===== config.mk =====
export PLATFORM = ihp-sg13g2
export DESIGN_NAME = div_16b_seq
export DESIGN_NICKNAME = d
export VERILOG_FILES = /design/src/rtl/div_16b_seq.sv
export SDC_FILE = /design/constraint.sdc
export NUM_CORES = 1
export LEC_CHECK = 0
export BUFFER_PORTS_ARGS = -buffer_cell sg13g2_buf_2
export CAP_MARGIN = 20
export CORE_MARGIN = 25
export CORE_UTILIZATION = 58
export CTS_CLUSTER_DIAMETER = 60
export DETAILED_ROUTE_END_ITERATION = 7
export GPL_TIMING_DRIVEN = 0
export HOLD_SLACK_MARGIN = 0.03
export PLACE_DENSITY_LB_ADDON = 0.2
export SLEW_MARGIN = 30
export SYNTH_ARGS = -nofsm -noshare
export SYNTH_HDL_FRONTEND = slang
export SYNTH_SLANG_ARGS = --single-unit

===== constraint.sdc =====
create_clock -name clk -period 2.1 [get_ports clk]
set_clock_uncertainty 0.05 [all_clocks]
set_input_delay 0.21 -clock clk [delete_from_list [all_inputs] [get_ports clk]]
set_output_delay 0.21 -clock clk [all_outputs]
set_load 0.01 [all_outputs]

===== src/rtl/div_16b_seq.sv =====
// Multi-cycle 16-bit restoring divider (start/done handshake) built on a 16-bit CLA.
// Optional macro DIV_SIGNED_EN selects two's-complement operands (truncating division).

module cla_16 (
  input  logic [15:0] a,
  input  logic [15:0] b,
  input  logic        cin,
  output logic [15:0] sum,
  output logic        cout
);
  logic [15:0] g;
  logic [15:0] p;
  logic [16:0] c;
  logic [3:0]  gg;
  logic [3:0]  gp;
  logic [4:0]  gc;

  assign g = a & b;
  assign p = a ^ b;

  // First level: 4-bit groups with full in-group lookahead
  generate
    for (genvar gi = 0; gi < 4; gi++) begin : g_grp
      localparam int B = 4 * gi;
      assign gp[gi] = &p[B+3:B];
      assign gg[gi] = g[B+3] | (p[B+3] & g[B+2]) | (p[B+3] & p[B+2] & g[B+1])
                    | (p[B+3] & p[B+2] & p[B+1] & g[B]);
      assign c[B]   = gc[gi];
      assign c[B+1] = g[B] | (p[B] & gc[gi]);
      assign c[B+2] = g[B+1] | (p[B+1] & g[B]) | (p[B+1] & p[B] & gc[gi]);
      assign c[B+3] = g[B+2] | (p[B+2] & g[B+1]) | (p[B+2] & p[B+1] & g[B])
                    | (p[B+2] & p[B+1] & p[B] & gc[gi]);
    end
  endgenerate

  // Second level: group carries straight from cin
  assign gc[0] = cin;
  assign gc[1] = gg[0] | (gp[0] & cin);
  assign gc[2] = gg[1] | (gp[1] & gg[0]) | (gp[1] & gp[0] & cin);
  assign gc[3] = gg[2] | (gp[2] & gg[1]) | (gp[2] & gp[1] & gg[0])
               | (gp[2] & gp[1] & gp[0] & cin);
  assign gc[4] = gg[3] | (gp[3] & gg[2]) | (gp[3] & gp[2] & gg[1])
               | (gp[3] & gp[2] & gp[1] & gg[0]) | (gp[3] & gp[2] & gp[1] & gp[0] & cin);
  assign c[16] = gc[4];

  assign sum  = p ^ c[15:0];
  assign cout = c[16];
endmodule

module div_16b_seq #(
  parameter int N     = 16,
  parameter int CNT_W = 5
) (
  input  logic         clk,
  input  logic         rst_n,
  input  logic         start,
  input  logic [N-1:0] dividend,
  input  logic [N-1:0] divisor,
  output logic         busy,
  output logic         done,
  output logic [N-1:0] quotient,
  output logic [N-1:0] remainder,
  output logic         div_by_zero
);
  typedef enum logic [1:0] {IDLE, RUN, DONE} state_t;

  state_t           state_reg, state_next;
  logic [N-1:0]     q_reg, q_next;
  logic [N:0]       r_reg, r_next;
  logic [N-1:0]     dvsr_reg, dvsr_next;
  logic [CNT_W-1:0] cnt_reg, cnt_next;
  logic [N-1:0]     quot_reg, quot_next;
  logic [N-1:0]     rem_reg, rem_next;
  logic             dz_reg, dz_next;

  logic [N:0]       r_shift;
  logic [N-1:0]     diff_lo;
  logic             carry_lo;
  logic             no_borrow;
  logic [N:0]       r_iter;
  logic [N-1:0]     q_iter;
  logic [N-1:0]     quot_fin;
  logic [N-1:0]     rem_fin;
  logic [N-1:0]     dz_rem_fin;
  logic [N-1:0]     dvd_lat;
  logic [N-1:0]     dvsr_lat;

  assign r_shift = {r_reg[N-1:0], q_reg[N-1]};

  cla_16 u_cla (
    .a    (r_shift[N-1:0]),
    .b    (~dvsr_reg),
    .cin  (1'b1),
    .sum  (diff_lo),
    .cout (carry_lo)
  );

  // Top bit of R - {0,D}: the extra divisor bit is 0, so its inverse is 1
  assign no_borrow = r_shift[N] | carry_lo;
  assign r_iter    = no_borrow ? {~(r_shift[N] ^ carry_lo), diff_lo} : r_shift;
  assign q_iter    = {q_reg[N-2:0], no_borrow};

`ifdef DIV_SIGNED_EN
  logic neg_q_reg, neg_q_next;
  logic neg_r_reg, neg_r_next;

  assign dvd_lat    = dividend[N-1] ? (~dividend + N'(1)) : dividend;
  assign dvsr_lat   = divisor[N-1]  ? (~divisor + N'(1))  : divisor;
  assign quot_fin   = neg_q_reg ? (~q_iter + N'(1)) : q_iter;
  assign rem_fin    = neg_r_reg ? (~r_iter[N-1:0] + N'(1)) : r_iter[N-1:0];
  // q_reg still holds |dividend|; restoring its sign yields the original dividend
  assign dz_rem_fin = neg_r_reg ? (~q_reg + N'(1)) : q_reg;

  always_ff @(posedge clk or negedge rst_n) begin
    if (!rst_n) begin
      neg_q_reg <= 1'b0;
      neg_r_reg <= 1'b0;
    end else begin
      neg_q_reg <= neg_q_next;
      neg_r_reg <= neg_r_next;
    end
  end

  always_comb begin
    neg_q_next = neg_q_reg;
    neg_r_next = neg_r_reg;
    if (state_reg == IDLE && start) begin
      neg_q_next = dividend[N-1] ^ divisor[N-1];
      neg_r_next = dividend[N-1];
    end
  end
`else
  assign dvd_lat    = dividend;
  assign dvsr_lat   = divisor;
  assign quot_fin   = q_iter;
  assign rem_fin    = r_iter[N-1:0];
  assign dz_rem_fin = q_reg;
`endif

  always_ff @(posedge clk or negedge rst_n) begin
    if (!rst_n) begin
      state_reg <= IDLE;
      q_reg     <= '0;
      r_reg     <= '0;
      dvsr_reg  <= '0;
      cnt_reg   <= '0;
      quot_reg  <= '0;
      rem_reg   <= '0;
      dz_reg    <= 1'b0;
    end else begin
      state_reg <= state_next;
      q_reg     <= q_next;
      r_reg     <= r_next;
      dvsr_reg  <= dvsr_next;
      cnt_reg   <= cnt_next;
      quot_reg  <= quot_next;
      rem_reg   <= rem_next;
      dz_reg    <= dz_next;
    end
  end

  always_comb begin
    state_next = state_reg;
    q_next     = q_reg;
    r_next     = r_reg;
    dvsr_next  = dvsr_reg;
    cnt_next   = cnt_reg;
    quot_next  = quot_reg;
    rem_next   = rem_reg;
    dz_next    = dz_reg;
    busy       = 1'b0;
    done       = 1'b0;
    unique case (state_reg)
      IDLE: begin
        if (start) begin
          q_next     = dvd_lat;
          r_next     = '0;
          dvsr_next  = dvsr_lat;
          cnt_next   = '0;
          dz_next    = 1'b0;
          state_next = RUN;
        end
      end
      RUN: begin
        busy = 1'b1;
        // Zero divisor is detected on the latched value and finishes on the first RUN edge
        if (dvsr_reg == '0) begin
          quot_next  = '1;
          rem_next   = dz_rem_fin;
          dz_next    = 1'b1;
          state_next = DONE;
        end else begin
          q_next   = q_iter;
          r_next   = r_iter;
          cnt_next = cnt_reg + CNT_W'(1);
          if (cnt_reg == CNT_W'(N - 1)) begin
            quot_next  = quot_fin;
            rem_next   = rem_fin;
            state_next = DONE;
          end
        end
      end
      DONE: begin
        done       = 1'b1;
        state_next = IDLE;
      end
      default: state_next = IDLE;
    endcase
  end

  assign quotient    = quot_reg;
  assign remainder   = rem_reg;
  assign div_by_zero = dz_reg;
endmodule

# --- Word level (Yosys, flattened, before mapping) ---
# Cells that the tools add are included.
totals:
  reg_bits: 88
  input_bits: 35
  out_inout_bits: 35
classes:
  add_sub_neg: 1
  n_eq_ne: 7
  mux: 23
  bitwise_logic: 116
  n_reduce_logical: 13
op_table:
  columns: ["op", "count"]
  rows:
  - ["2-to-1 mux 16 bit", 9]
  - ["bitwise AND 1 bit", 65]
  - ["one-hot mux 16 bit (2 select lines)", 2]
  - ["OR 1 bit", 47]
  - ["bitwise XOR 16 bit", 2]
  - ["bitwise AND 16 bit", 1]
  - ["zero test 16 bit", 1]
  - ["inverter 16 bit", 1]
  - ["AND reduction 4 bit", 4]
  - ["2-to-1 mux 5 bit", 2]
  - ["one-hot mux 5 bit (2 select lines)", 1]
  - ["2-to-1 mux 2 bit", 3]
  - ["inequality test 2 bit, second input constant", 3]
  - ["AND reduction 2 bit", 3]
  - ["AND reduction 3 bit", 2]
  - ["adder 5 x 1 -> 5 bit, second input constant", 1]
  - ["== test 5 x 4 -> 1 bit, second input constant", 1]
  - ["2-to-1 mux 1 bit", 4]
  - ["one-hot mux 2 bit (2 select lines)", 1]
  - ["nonzero test 2 bit", 2]
  - ["inequality test 3 bit, second input constant", 1]
  - ["== test 2 x 1 -> 1 bit, second input constant", 1]
  - ["== test 2 bit, second input constant", 1]
  - ["zero test 2 bit", 1]
  - ["one-hot mux 1 bit (2 select lines)", 1]

# --- Depth between registers and ports, before layout ---
# Gate-level depths: netlist of the first run.
depth:
  depth_word: 16
  mapped_depth: 12
  mapped_depth_nobuf: 10

# --- By module ---
# A second synthesis of the first run with hierarchy kept.
unflattened:
  hier_cells: 597
  area_unflattened_um2: 9178.9
by_module_without_submodules:
  columns: ["mod", "n_inst", "cells_per_inst", "area_per_inst_um2", "seq_area_each_um2"]
  rows:
  - ["div_16b_seq", 1, 461, 7749.3, 4311.0]
  - ["cla_16", 1, 136, 1429.6, 0.0]

# --- Worst setup path after synthesis of the first run ---
# Ideal clock, no wire load.
synth_timing:
  kind: "reg-to-reg"
  startpoint: "reg r_reg[0]"
  endpoint: "reg rem_reg[7] (netlist: remainder[7])"
  setup_time_ns: 0.120
  arrival_ns: 1.591
  path_slack_ns: 0.339
  stages_incl_launch_ff: 13
  cell_sequence: "dfrbpq_1 > nor2b_2 > o21ai_1 > a221oi_1 > buf_2 > or3_1 > a21oi_2 > or3_1 > a221oi_1 > buf_4 > nor2_2 > or4_1 > nand3_1"
synth_between:
  elab_chain_len: 11
synth_rtl:
  columns: ["element", "line", "text"]
  rows:
  - ["from (decl)", "69", "logic [N:0] r_reg, r_next;"]
  - ["from (signal assigned)", "153", "r_reg <= r_next;"]
  - ["bitwise AND 16 bit / bitwise XOR 16 bit (equally long branches)", "18, 19", null]
  - ["bitwise AND 1 bit (on tied branches)", "26, 27", null]
  - ["OR 1 bit / bitwise AND 1 bit (equally long branches)", "26, 27", null]
  - ["OR 1 bit", "27", "| (p[B+3] & p[B+2] & p[B+1] & g[B]);"]
  - ["OR 1 bit / bitwise AND 1 bit (equally long branches)", "38, 43", null]
  - ["bitwise AND 1 bit / OR 1 bit (equally long branches)", "32, 43", null]
  - ["OR 1 bit (on tied branches)", "32, 43", null]
  - ["bitwise XOR 16 bit / OR 1 bit (equally long branches)", "46, 99", null]
  - ["2-to-1 mux 16 bit (*)", "100", "assign r_iter = no_borrow ? {~(r_shift[N] ^ carry_lo), diff_lo} : r_shift;"]
  - ["2-to-1 mux 16 bit (*)", "196", "if (cnt_reg == CNT_W'(N - 1)) begin"]
  - ["2-to-1 mux 16 bit (*)", "187", "if (dvsr_reg == '0) begin"]
  - ["to (signal assigned)", "157", "rem_reg <= rem_next;"]
  - ["to (decl)", "73", "logic [N-1:0] rem_reg, rem_next;"]
# Mark *: on every way between the ends. The rest lies on a longest branch, timed or not. The select of a mux whose other input is x is not followed.
# A chain may end at the register's enable or synchronous reset.

# --- Worst setup path after layout of the first run ---
layout_timing:
  startpoint: "reg q_reg[15] (netlist: dz_rem_fin[15])"
  endpoint: "reg rem_reg[8] (netlist: remainder[8])"
layout_between:
  elab_chain_len: 10
layout_rtl:
  columns: ["element", "line", "text"]
  rows:
  - ["from (decl)", "68", "logic [N-1:0] q_reg, q_next;"]
  - ["from (signal assigned)", "152", "q_reg <= q_next;"]
  - ["bitwise AND 16 bit", "18", "assign g = a & b;"]
  - ["bitwise AND 1 bit", "27", null]
  - ["OR 1 bit", "27", null]
  - ["bitwise AND 1 bit (on tied branches)", "39, 43", null]
  - ["OR 1 bit (on tied branches) (2 in a row)", "39, 43", null]
  - ["bitwise XOR 16 bit / OR 1 bit (equally long branches)", "46, 99", null]
  - ["2-to-1 mux 16 bit (*)", "100", null]
  - ["2-to-1 mux 16 bit (*)", "196", null]
  - ["2-to-1 mux 16 bit (*)", "187", null]
# Marks and branches as above.

==> metrics.txt, run 1 <==
Worst R2R End=remainder[8]; final net count=743; CP Capture Type=register; Detailed Route Iter0 Violations=373; power share of the sequential group=45.0%; clock tree from TritonCTS=built; maximum number of pins on one net before global-route repair=17; TritonCTS buffer count=17; initial antenna violation count=0; global routing usage summed across all routing layers=8.87%; Seq cells post-synth=88; max-cap check violation count=0; half-perimeter wire length after placement=15100 µm; violated checks=fanout limit; number of library cell types mapped by synthesis=34; max-slew violation count=0; # H-tree levels=4; worst hold start=dividend[8]; antenna diode instance count=0; share of total power consumed by net switching=33.2%; drt drc=0; power after layout=0.00836 W; die span in x=172 µm; I/O pin count=70; cell row count=32; Placer Congestion=0.478; Metal3 Use GR=12.5%; classification of the worst setup path=reg2reg; remaining global-route overflow=0; status=finished, violations left; highest net fanout along the worst path=6; Clock Path Buffers=2; Clk pin slew, worst setup/hold paths=0.04 ns; clock sink count=88; end of the worst hold path=dz_rem_fin[8]; Data arrival, critical path=2.13 ns; Synth Net Count=580; clock period minus final worst setup slack=1.97 ns; number of max-fanout violations in the final report=1; register area share after synthesis=49.5%; residual antenna-violating net count after detailed routing=0; root cell of the clock tree=sg13g2_buf_4; total count of hold-check failures in the final report=0; transition time of the tightest slew-check pin=0.419 ns; maximum clock frequency=507 MHz; die area=0.0298 mm²; Metal4 Use GR=0.230%; core outline area=0.0147 mm²; Critical Path Source Type=register; via count normalized by instance count=6.25; R2R setup slack=0.13 ns; top post-synthesis cells by area=sg13g2_dfrbpq_1, sg13g2_o21ai_1, sg13g2_nand2_1; internal power=0.00558 W; number of well-tap cells placed=0; number of vias in the routed layout=4464; worst r2r src=dz_rem_fin[15]; hold path cells=3; Register-to-Register Path Depth=13; Post-Syn Area=0.00870 mm²; portion of synthesized cell area occupied by the leading cell type=49.5%; global route hottest layer=Metal2; Post-Place Worst Slack=0.0412 ns; routed wire length=18900 µm; share of the clock period used by the worst path after layout=94.0%; quantity of I/O buffers inserted on ports=69; per-cell routed wire length=26.5 µm; cell count after synthesis=545; DR pass1 iterations=4; floorplan die height=172 µm; clock insertion delay at the later pin of the skew report=0.33 ns; relative slew slack=83.3%; power share of the combinational group=42.9%; start point of the critical path=dz_rem_fin[15]; Non-Filler Cell Area, Final=0.0106 mm²; fillcell total=683; area leader, netlist=sg13g2_dfrbpq_1; Critical Path RT=2.26 ns; first-pass GRT wire length=29900 µm; power density of the placed cells=790 mW/mm²; non-filler instance count after layout=714; PnR worst setup slack=0.127 ns; Leak Pwr=332 nW; power spent charging and discharging nets=0.00278 W; Metal2 track demand over resource=24.2%; average cell area after synthesis=16.0 µm²; worst-case vdd ir drop=12.6 mV; count of yosys warnings during synthesis=1; layout overhead on the synthesized area=21.6%; placed cell areas=0.00960 mm²; Cell Count Post-Placement=651; worst min path class=in2reg; # setup viols final=0; share of total power in the clock network=12.1%; proportion of layout cells with a drive suffix above 1=15.5%; via count of the first global-routing pass=4451; initial core utilization=59.0%
==> repair_timing <==
item	in CTS	in global routing
endpoints found under the hold margin	27	2
setup endpoints to repair	0	42
gates resized for setup	0	4
setup buffers	0	10
hold buffers	27	2
==> cells by family after synthesis <==
| kind of cell | share of synthesized area [%] |
|---|---|
| AO/OA/AOI/OAI | 15.2 |
| flip-flops | 49.5 |
| XOR/XNOR | 4.84 |
| AND/OR/NAND/NOR | 22.0 |
| multiplexers | 3.13 |
| buffers and inverters | 5.30 |
==> power groups by stage <==
| stage | logic, W | clock network, W | registers, W |
|---|---|---|---|
| global route | 0.00396 | 0.00110 | 0.00383 |
| detailed placement | 0.00344 | 0 | 0.00378 |
| CTS | 0.00348 | 0.00103 | 0.00376 |
| finish | 0.00359 | 0.00101 | 0.00376 |
| floorplan | 0.00250 | 0 | 0.00369 |
| global placement | 0.00324 | 0 | 0.00375 |
==> worst max-delay path by stage <==
stage | cells past startpoint | end
after floorplan | 12 | remainder[7]
after CTS | 12 | remainder[7]
final | 13 | remainder[8]
after global routing | 12 | remainder[15]
after detailed placement | 12 | cnt_reg[3]
after global placement | 12 | remainder[7]
==> Yosys cell counts <==
cell,number
sg13g2_nand4_1,8
sg13g2_and4_1,2
sg13g2_or2_1,3
sg13g2_a21o_1,5
sg13g2_nand2_1,75
sg13g2_and2_1,19
sg13g2_buf_1,28
sg13g2_or3_1,2
sg13g2_and3_1,10
sg13g2_nor4_1,4
sg13g2_nor2_2,1
sg13g2_nand3_1,26
sg13g2_buf_8,2
sg13g2_nor4_2,1
sg13g2_nand2b_2,1
sg13g2_a21oi_1,37
sg13g2_nand3b_1,2
sg13g2_o21ai_1,81
sg13g2_nor2b_1,11
sg13g2_a221oi_1,3
sg13g2_mux2_1,15
sg13g2_a22oi_1,12
sg13g2_nor2b_2,3
sg13g2_nand2b_1,18
sg13g2_buf_4,3
sg13g2_nor2_1,17
sg13g2_xor2_1,9
sg13g2_a21oi_2,1
sg13g2_dfrbpq_1,88
sg13g2_or4_1,3
sg13g2_nor3_1,9
sg13g2_inv_1,19
sg13g2_xnor2_1,20
sg13g2_buf_2,7
==> layer usage <==
metal   vias up  share of wire [%]  routed length, µm
Metal5        -               0.10                 19
Metal4        2                5.7               1090
Metal3      175                 39               7440
Metal2     2006                 55              10400
Metal1     2281                  -                  -
==> placed cells by master, fill, tap and decap left out, drive strengths merged <==
cell type,n
nor3,9
a22oi,12
nor2,18
o21ai,81
nor4,5
and4,2
or2,3
or3,2
nor2b,14
or4,3
a21o,5
a221oi,3
xnor2,20
dfrbpq,88
buf,172
nand2,75
nand3b,2
xor2,9
and2,19
a21oi,38
dlygate4sd3,29
nand4,8
nand3,26
nand2b,19
inv,27
and3,10
mux2,15
==> critical path, cell delays in order (launching register included) <==
cell and delay, ns:
sg13g2_dfrbpq_2 0.22, sg13g2_nand2b_2 0.12, sg13g2_o21ai_1 0.10, sg13g2_a221oi_1 0.15, sg13g2_buf_2 0.14, sg13g2_o21ai_1 0.08, sg13g2_buf_1 0.09, sg13g2_and2_1 0.09
sg13g2_a221oi_1 0.21, sg13g2_o21ai_1 0.10, sg13g2_buf_2 0.13, sg13g2_a21oi_1 0.09, sg13g2_xnor2_1 0.18, sg13g2_o21ai_1 0.09
==> area by class of cell <==
cell class	count	area, µm²	area share [%]
Timing Repair Buffer	145	1450	13.7
Clock buffer	17	392	3.70
Sequential cell	88	4310	40.8
Clock inverter	8	43.5	0.412
Inverter	19	103	0.977
Multi-Input combinational cell	398	3930	37.1
Buffer	39	350	3.31
==> metrics by stage <==
step	hold slack (ns)	setup TNS (ns)	utilization, %
detailed placement	0.232	0	65.1
finish	0.0632	0	71.8
global route	0.0363	-0.0163	71.8
floorplan	0.223	0	-
CTS	0.0326	0	71.0
global placement	0.226	0	63.3
Power figures use the tool's default switching activity.
==> inputs of run 2 (changes only) <==
--- a/config.mk
+++ b/config.mk
@@ -8,7 +8,8 @@
 export BUFFER_PORTS_ARGS = -buffer_cell sg13g2_buf_2
 export CAP_MARGIN = 20
 export CORE_MARGIN = 25
-export CORE_UTILIZATION = 58
+export CORE_UTILIZATION = 59
+export CTS_BUF_LIST = sg13g2_buf_4 sg13g2_buf_8
 export CTS_CLUSTER_DIAMETER = 60
 export DETAILED_ROUTE_END_ITERATION = 7
 export GPL_TIMING_DRIVEN = 0
==> constraint.sdc (replaced) <==
create_clock -name clk -period 2.11 [get_ports clk]
set_clock_uncertainty 0.05 [all_clocks]
set_input_delay 0.211 -clock clk [delete_from_list [all_inputs] [get_ports clk]]
set_output_delay 0.211 -clock clk [all_outputs]
set_load 0.01 [all_outputs]
==> run 2 against run 1 <==
Effect of this change:
- the flow still finishes with violations (fanout limit)
- routed wire length rose by 0.50%
- hold slack worse by 0.0065 ns
- critical path depth shrank 2
- critical path type unchanged
- critical endpoint is now remainder[7]
- largest power group unchanged
==> metrics.txt, run 2 (synthesis gave the netlist of run 1 again) <==
status=finished, violations left (unchanged); violated checks=fanout limit (unchanged); R2R setup slack=0.13 ns (about the same); half-perimeter wire length after placement=14800 µm (was 15100 µm); Register-to-Register Path Depth=11 (was 13); worst-case vdd ir drop=26.7 mV (was 12.6 mV); Critical Path Source Type=register (unchanged); number of well-tap cells placed=0 (unchanged); Worst R2R End=remainder[7] (was remainder[8]); Metal3 Wirelength=7750 µm (was 7440 µm); share of total power consumed by net switching=33.3% (was 33.2%); via count of the first global-routing pass=4407 (was 4451); non-filler instance count after layout=713 (was 714); power density of the placed cells=785 mW/mm² (was 790 mW/mm²); most frequent cells in the layout=sg13g2_dfrbpq_1, sg13g2_buf_2, sg13g2_o21ai_1 (was sg13g2_dfrbpq_1, sg13g2_o21ai_1, sg13g2_buf_2); per-cell routed wire length=26.7 µm (was 26.5 µm); share of the clock period used by the worst path after layout=94.0% (about the same); most frequent standard cell in the layout excluding fill and tap cells=sg13g2_dfrbpq_1 (unchanged); Clock Path Buffers=2 (unchanged); max-slew violation count=0 (unchanged); clock insertion delay at the later pin of the skew report=0.34 ns (was 0.33 ns); Metal2 layer wirelength in the final routing=9950 µm (was 10400 µm); clock tree from TritonCTS=built (unchanged); root cell of the clock tree=sg13g2_buf_4 (unchanged); number of vias in the routed layout=4463 (was 4464); placed cell areas=0.00959 mm² (was 0.00960 mm²); die area=0.0294 mm² (was 0.0298 mm²); routed wire length=19000 µm (was 18900 µm); Metal4 WL=1350 µm (was 1090 µm); TritonCTS buffer count=17 (unchanged); drt drc=0 (unchanged); via count normalized by instance count=6.26 (was 6.25); initial antenna violation count=0 (unchanged); share of total power in the clock network=12.1% (about the same); total count of hold-check failures in the final report=0 (unchanged); CP Capture Type=register (unchanged); Data arrival, critical path=2.15 ns (was 2.13 ns); transition time of the tightest slew-check pin=0.386 ns (was 0.419 ns); internal power=0.00555 W (was 0.00558 W); power share of the combinational group=42.9% (about the same); worst hold start=dividend[8] (unchanged); start point of the critical path=r_reg[5] (was dz_rem_fin[15]); antenna diode instance count=0 (unchanged); residual antenna-violating net count after detailed routing=0 (unchanged); DR pass1 iterations=4 (unchanged); highest net fanout along the worst path=8 (was 6); cell row count=31 (was 32); PnR worst setup slack=0.126 ns (was 0.127 ns); Post-Place Worst Slack=0.0217 ns (was 0.0412 ns); global routing usage summed across all routing layers=8.96% (was 8.87%); Leak Pwr=301 nW (was 332 nW); I/O pin count=70 (unchanged); number of max-fanout violations in the final report=1 (unchanged); die span in x=171 µm (was 172 µm); clock sink count=88 (unchanged); floorplan die height=171 µm (was 172 µm); maximum clock frequency=504 MHz (was 507 MHz); first-pass GRT wire length=29700 µm (was 29900 µm); relative slew slack=84.6% (was 83.3%); Cell Count Post-Placement=650 (was 651); Detailed Route Iter0 Violations=361 (was 373); end of the worst hold path=dz_rem_fin[8] (unchanged); power spent charging and discharging nets=0.00278 W (about the same); classification of the worst setup path=reg2reg (unchanged); Non-Filler Cell Area, Final=0.0106 mm² (about the same); core outline area=0.0142 mm² (was 0.0147 mm²); layout overhead on the synthesized area=21.9% (was 21.6%); hold path cells=3 (unchanged); power share of the sequential group=45.0% (about the same); worst min path class=in2reg (unchanged); proportion of layout cells with a drive suffix above 1=16.5% (was 15.5%); maximum number of pins on one net before global-route repair=17 (unchanged); # H-tree levels=4 (unchanged); initial core utilization=61.4% (was 59.0%); worst r2r src=r_reg[5] (was dz_rem_fin[15]); Critical Path RT=2.27 ns (was 2.26 ns); final net count=742 (was 743); Clk pin slew, worst setup/hold paths=0.04 ns (about the same); max-cap check violation count=0 (unchanged); remaining global-route overflow=0 (unchanged); # setup viols final=0 (unchanged); Placer Congestion=0.533 (was 0.478); clock period minus final worst setup slack=1.98 ns (was 1.97 ns); quantity of I/O buffers inserted on ports=69 (unchanged)
run 2: through the flow:
step / total power [W] / utilization (%) / hold slack, ns / setup TNS [ns]
2_1_floorplan: 0.00616 / - / 0.223 / 0
3_3_place_gp: 0.00694 / 65.8 / 0.235 / 0
5_1_grt: 0.00885 / 74.8 / 0.0354 / -0.000992
3_5_place_dp: 0.00718 / 67.7 / 0.246 / 0
4_1_cts: 0.00823 / 74.1 / 0.0430 / 0
6_report: 0.00832 / 74.8 / 0.0568 / 0
run 2: worst max-delay path by stage:
stage / slack (ns) / endpoint
2_1_floorplan: 0.35 / remainder[7]
3_3_place_gp: 0.14 / remainder[7]
3_5_place_dp: 0.02 / r_reg[11]
4_1_cts: 0.01 / r_reg[6]
5_1_grt: -0.001 / remainder[7]
6_report: 0.13 / remainder[7]
run 2: final cells by class:
cell class | instances | area, µm²
sequential | 88 | 4320
multi-input combinational | 398 | 3950
fill | 602 | 3570
timing repair buffer | 143 | 1440
clock buffer | 17 | 392
buffer | 40 | 357
inverter | 19 | 103
clock inverter | 8 | 43.5
run 2: critical path, cell delays in order, from the launching register on:
cell	delay [ns]
sg13g2_dfrbpq_1	0.24
sg13g2_nor2b_1	0.19
sg13g2_o21ai_1	0.11
sg13g2_o21ai_1	0.11
sg13g2_and4_1	0.21
sg13g2_a21oi_2	0.07
sg13g2_or3_1	0.19
sg13g2_a221oi_1	0.15
sg13g2_buf_4	0.16
sg13g2_nor2_2	0.09
sg13g2_or4_1	0.22
sg13g2_nand3_1	0.05
run 2: power by group through the flow:
stage	clock [W]	sequential (W)	combinational (W)
3_3_place_gp	0	0.00373	0.00321
3_5_place_dp	0	0.00375	0.00343
5_1_grt	0.00109	0.00381	0.00394
4_1_cts	0.00103	0.00373	0.00347
2_1_floorplan	0	0.00367	0.00248
6_report	0.00101	0.00374	0.00357
run 2: timing repair:
| item | CTS | global route |
|---|---|---|
| hold buffers | 29 | 0 |
| setup buffers | 0 | 7 |
| gates resized for setup | 0 | 11 |
| hold endpoints to repair | 29 | 0 |
| endpoints found under the setup margin | 0 | 38 |
run 2: layer usage:
layer | vias up | GRT usage (%) | share of wire, %
Metal5 | - | 0 | 0
Metal3 | 173 | 12.8 | 41
Metal1 | 2271 | - | -
Metal2 | 2019 | 23.3 | 52
Metal4 | 0 | 0.978 | 7.1
==> inputs of run 3 (changes only) <==
--- a/config.mk
+++ b/config.mk
@@ -7,8 +7,9 @@
 export LEC_CHECK = 0
 export BUFFER_PORTS_ARGS = -buffer_cell sg13g2_buf_2
 export CAP_MARGIN = 20
+export CORE_ASPECT_RATIO = 2
 export CORE_MARGIN = 25
-export CORE_UTILIZATION = 59
+export CORE_UTILIZATION = 30
 export CTS_BUF_LIST = sg13g2_buf_4 sg13g2_buf_8
 export CTS_CLUSTER_DIAMETER = 60
 export DETAILED_ROUTE_END_ITERATION = 7
==> run 3 against run 2 <==
Effect of this change:
- the flow still finishes with violations (fanout limit)
- combinational power is 7.3% higher
- non-clock buffer count is 10 lower
- first-iteration DRC count is 24% lower
- sequential share of layout area is 1.2 points higher
- clock power is 4% higher
- total power is 3.8% higher
- final area is 2.7% lower
- sequential cell count stayed put
- fmax is 2.1% lower
- critical endpoint unchanged
- routed wire length is 27% higher
==> metrics.txt, run 3 (synthesis gave the netlist of run 1 again) <==
status=finished, violations left (unchanged); violated checks=fanout limit (unchanged); max-slew violation count=0 (unchanged); core outline area=0.0285 mm² (was 0.0142 mm²); via count normalized by instance count=6.38 (was 6.26); unrepaired setup endpoints after global routing=true; power density of the placed cells=838 mW/mm² (was 785 mW/mm²); initial core utilization=30.6% (was 61.4%); Cell Count Post-Placement=650 (unchanged); worst r2r src=r_reg[1] (was r_reg[5]); clock insertion delay at the later pin of the skew report=0.23 ns (was 0.34 ns); power spent charging and discharging nets=0.00299 W (was 0.00278 W); residual antenna-violating net count after detailed routing=0 (unchanged); share of total power in the clock network=12.1% (about the same); layout overhead on the synthesized area=18.5% (was 21.9%); Critical Path Source Type=register (unchanged); max-cap check violation count=0 (unchanged); power share of the sequential group=43.5% (was 45.0%); DR pass1 iterations=4 (unchanged); cell row count=63 (was 31); number of max-fanout violations in the final report=1 (unchanged); final net count=732 (was 742); clock tree from TritonCTS=built (unchanged); # setup viols final=0 (unchanged); worst-case vdd ir drop=9.29 mV (was 26.7 mV); Placer Congestion=0.513 (was 0.533); clock period minus final worst setup slack=2.03 ns (was 1.98 ns); root cell of the clock tree=sg13g2_buf_8 (was sg13g2_buf_4); initial antenna violation count=0 (unchanged); maximum clock frequency=493 MHz (was 504 MHz); global routing usage summed across all routing layers=6.53% (was 8.96%); power share of the combinational group=44.4% (was 42.9%); I/O pin count=70 (unchanged); total count of hold-check failures in the final report=0 (unchanged); # H-tree levels=4 (unchanged); die area=0.0496 mm² (was 0.0294 mm²); per-cell routed wire length=34.3 µm (was 26.7 µm); die span in x=170 µm (was 171 µm); half-perimeter wire length after placement=19800 µm (was 14800 µm); routed wire length=24100 µm (was 19000 µm); Data arrival, critical path=2.09 ns (was 2.15 ns); highest net fanout along the worst path=8 (unchanged); internal power=0.00565 W (was 0.00555 W); number of vias in the routed layout=4486 (was 4463); classification of the worst setup path=reg2reg (unchanged); number of well-tap cells placed=0 (unchanged); floorplan die height=291 µm (was 171 µm); antenna diode instance count=0 (unchanged); remaining global-route overflow=0 (unchanged); via count of the first global-routing pass=4329 (was 4407); relative slew slack=85.4% (was 84.6%); Critical Path RT=2.17 ns (was 2.27 ns); Leak Pwr=1180 nW (was 301 nW); proportion of layout cells with a drive suffix above 1=17.9% (was 16.5%); share of total power consumed by net switching=34.6% (was 33.3%); most frequent standard cell in the layout excluding fill and tap cells=sg13g2_buf_1 (was sg13g2_dfrbpq_1); Non-Filler Cell Area, Final=0.0103 mm² (was 0.0106 mm²); worst min path class=in2reg (unchanged); Hold WS=0.0893 ns (was 0.0568 ns); placed cell areas=0.00959 mm² (unchanged); transition time of the tightest slew-check pin=0.367 ns (was 0.386 ns); Post-Place Worst Slack=-0.367 ns (was 0.0217 ns); first-pass GRT wire length=34100 µm (was 29700 µm); Clock Path Buffers=2 (unchanged); most frequent cells in the layout=sg13g2_buf_1, sg13g2_dfrbpq_1, sg13g2_buf_2, sg13g2_o21ai_1, sg13g2_nand2_1 (was sg13g2_dfrbpq_1, sg13g2_buf_2, sg13g2_o21ai_1); non-filler instance count after layout=703 (was 713); share of the clock period used by the worst path after layout=96.1% (was 94.0%); maximum number of pins on one net before global-route repair=17 (unchanged); drt drc=0 (unchanged); PnR worst setup slack=0.0830 ns (was 0.126 ns); CP Capture Type=register (unchanged); Detailed Route Iter0 Violations=273 (was 361); Clk pin slew, worst setup/hold paths=0.03 ns (was 0.04 ns); start point of the critical path=r_reg[1] (was r_reg[5]); worst hold start=divisor[15] (was dividend[8]); clock sink count=88 (unchanged); hold-fix buffer count after cts=0 (was 29); TritonCTS buffer count=17 (unchanged); quantity of I/O buffers inserted on ports=69 (unchanged)
==> run 3: cell count changes in the layout (fill, tap and decap cells not counted), sizes merged <==
cell         before  now
buf             171  190
dlygate4sd3      29    0
==> run 3: worst paths after layout <==
path | to | slack, ns | depth (start not counted)
max in group asynchronous | dz_rem_fin[10] | 1.04 | 5
min in group asynchronous | r_reg[1] | 0.47 | 3
hold reg to reg | quotient[0] | 0.25 | 2
setup reg to reg | remainder[7] | 0.08 | 14
setup / recovery | remainder[7] | 0.08 | 14
hold / removal | dvsr_reg[15] | 0.09 | 3
==> run 3: power groups by stage <==
stage                     Clock, W  Sequential (W)  Combinational [W]
after floorplan                  0         0.00367            0.00248
after global placement           0         0.00377            0.00339
after detailed placement         0         0.00378            0.00359
after CTS                  0.00107         0.00377            0.00367
after global routing       0.00113         0.00384            0.00423
final                      0.00105         0.00376            0.00383
==> run 3: layout make-up <==
cell class | instances | area (µm²)
Fill cell | 1886 | 18100
Sequential cell | 88 | 4320
Multi-Input combinational cell | 398 | 3970
Timing Repair Buffer | 134 | 1120
Clock buffer | 17 | 401
Buffer | 39 | 350
Inverter | 19 | 103
Clock inverter | 8 | 43.5
==> run 3: what timing repair did <==
item,in CTS,in global routing
endpoints found under the setup margin,43,42
pin swaps,4,18
resized for setup,8,12
setup buffers,7,21
==> run 3: per-layer routing <==
| layer | wire [µm] | global-route usage, % | vias to the layer above |
|---|---|---|---|
| Metal5 | 0 | 0 | - |
| Metal4 | 3110 | 0.996 | 0 |
| Metal3 | 8450 | 7.96 | 191 |
| Metal2 | 12600 | 18.4 | 2040 |
| Metal1 | - | - | 2255 |
==> run 3: metrics by stage <==
stage               util (%)  setup TNS (ns)  total power [W]
floorplan                  -               0          0.00616
global placement        32.8          -0.142          0.00715
detailed placement      33.7           -7.09          0.00737
CTS                     35.5               0          0.00851
global route            36.2          -0.340          0.00920
finish                  36.2               0          0.00864
==> run 3: worst max-delay path, cell delays in order, from the launching register on <==
cell and delay (ns):
sg13g2_dfrbpq_2 0.21, sg13g2_nor2b_2 0.13, sg13g2_buf_1 0.10, sg13g2_nor3_2 0.06
sg13g2_nor4_2 0.09, sg13g2_buf_2 0.13, sg13g2_o21ai_1 0.11, sg13g2_and3_1 0.12
sg13g2_or3_1 0.17, sg13g2_a221oi_1 0.15, sg13g2_buf_4 0.17, sg13g2_buf_1 0.09
sg13g2_nor2_2 0.06, sg13g2_or4_1 0.22, sg13g2_nand3_1 0.04
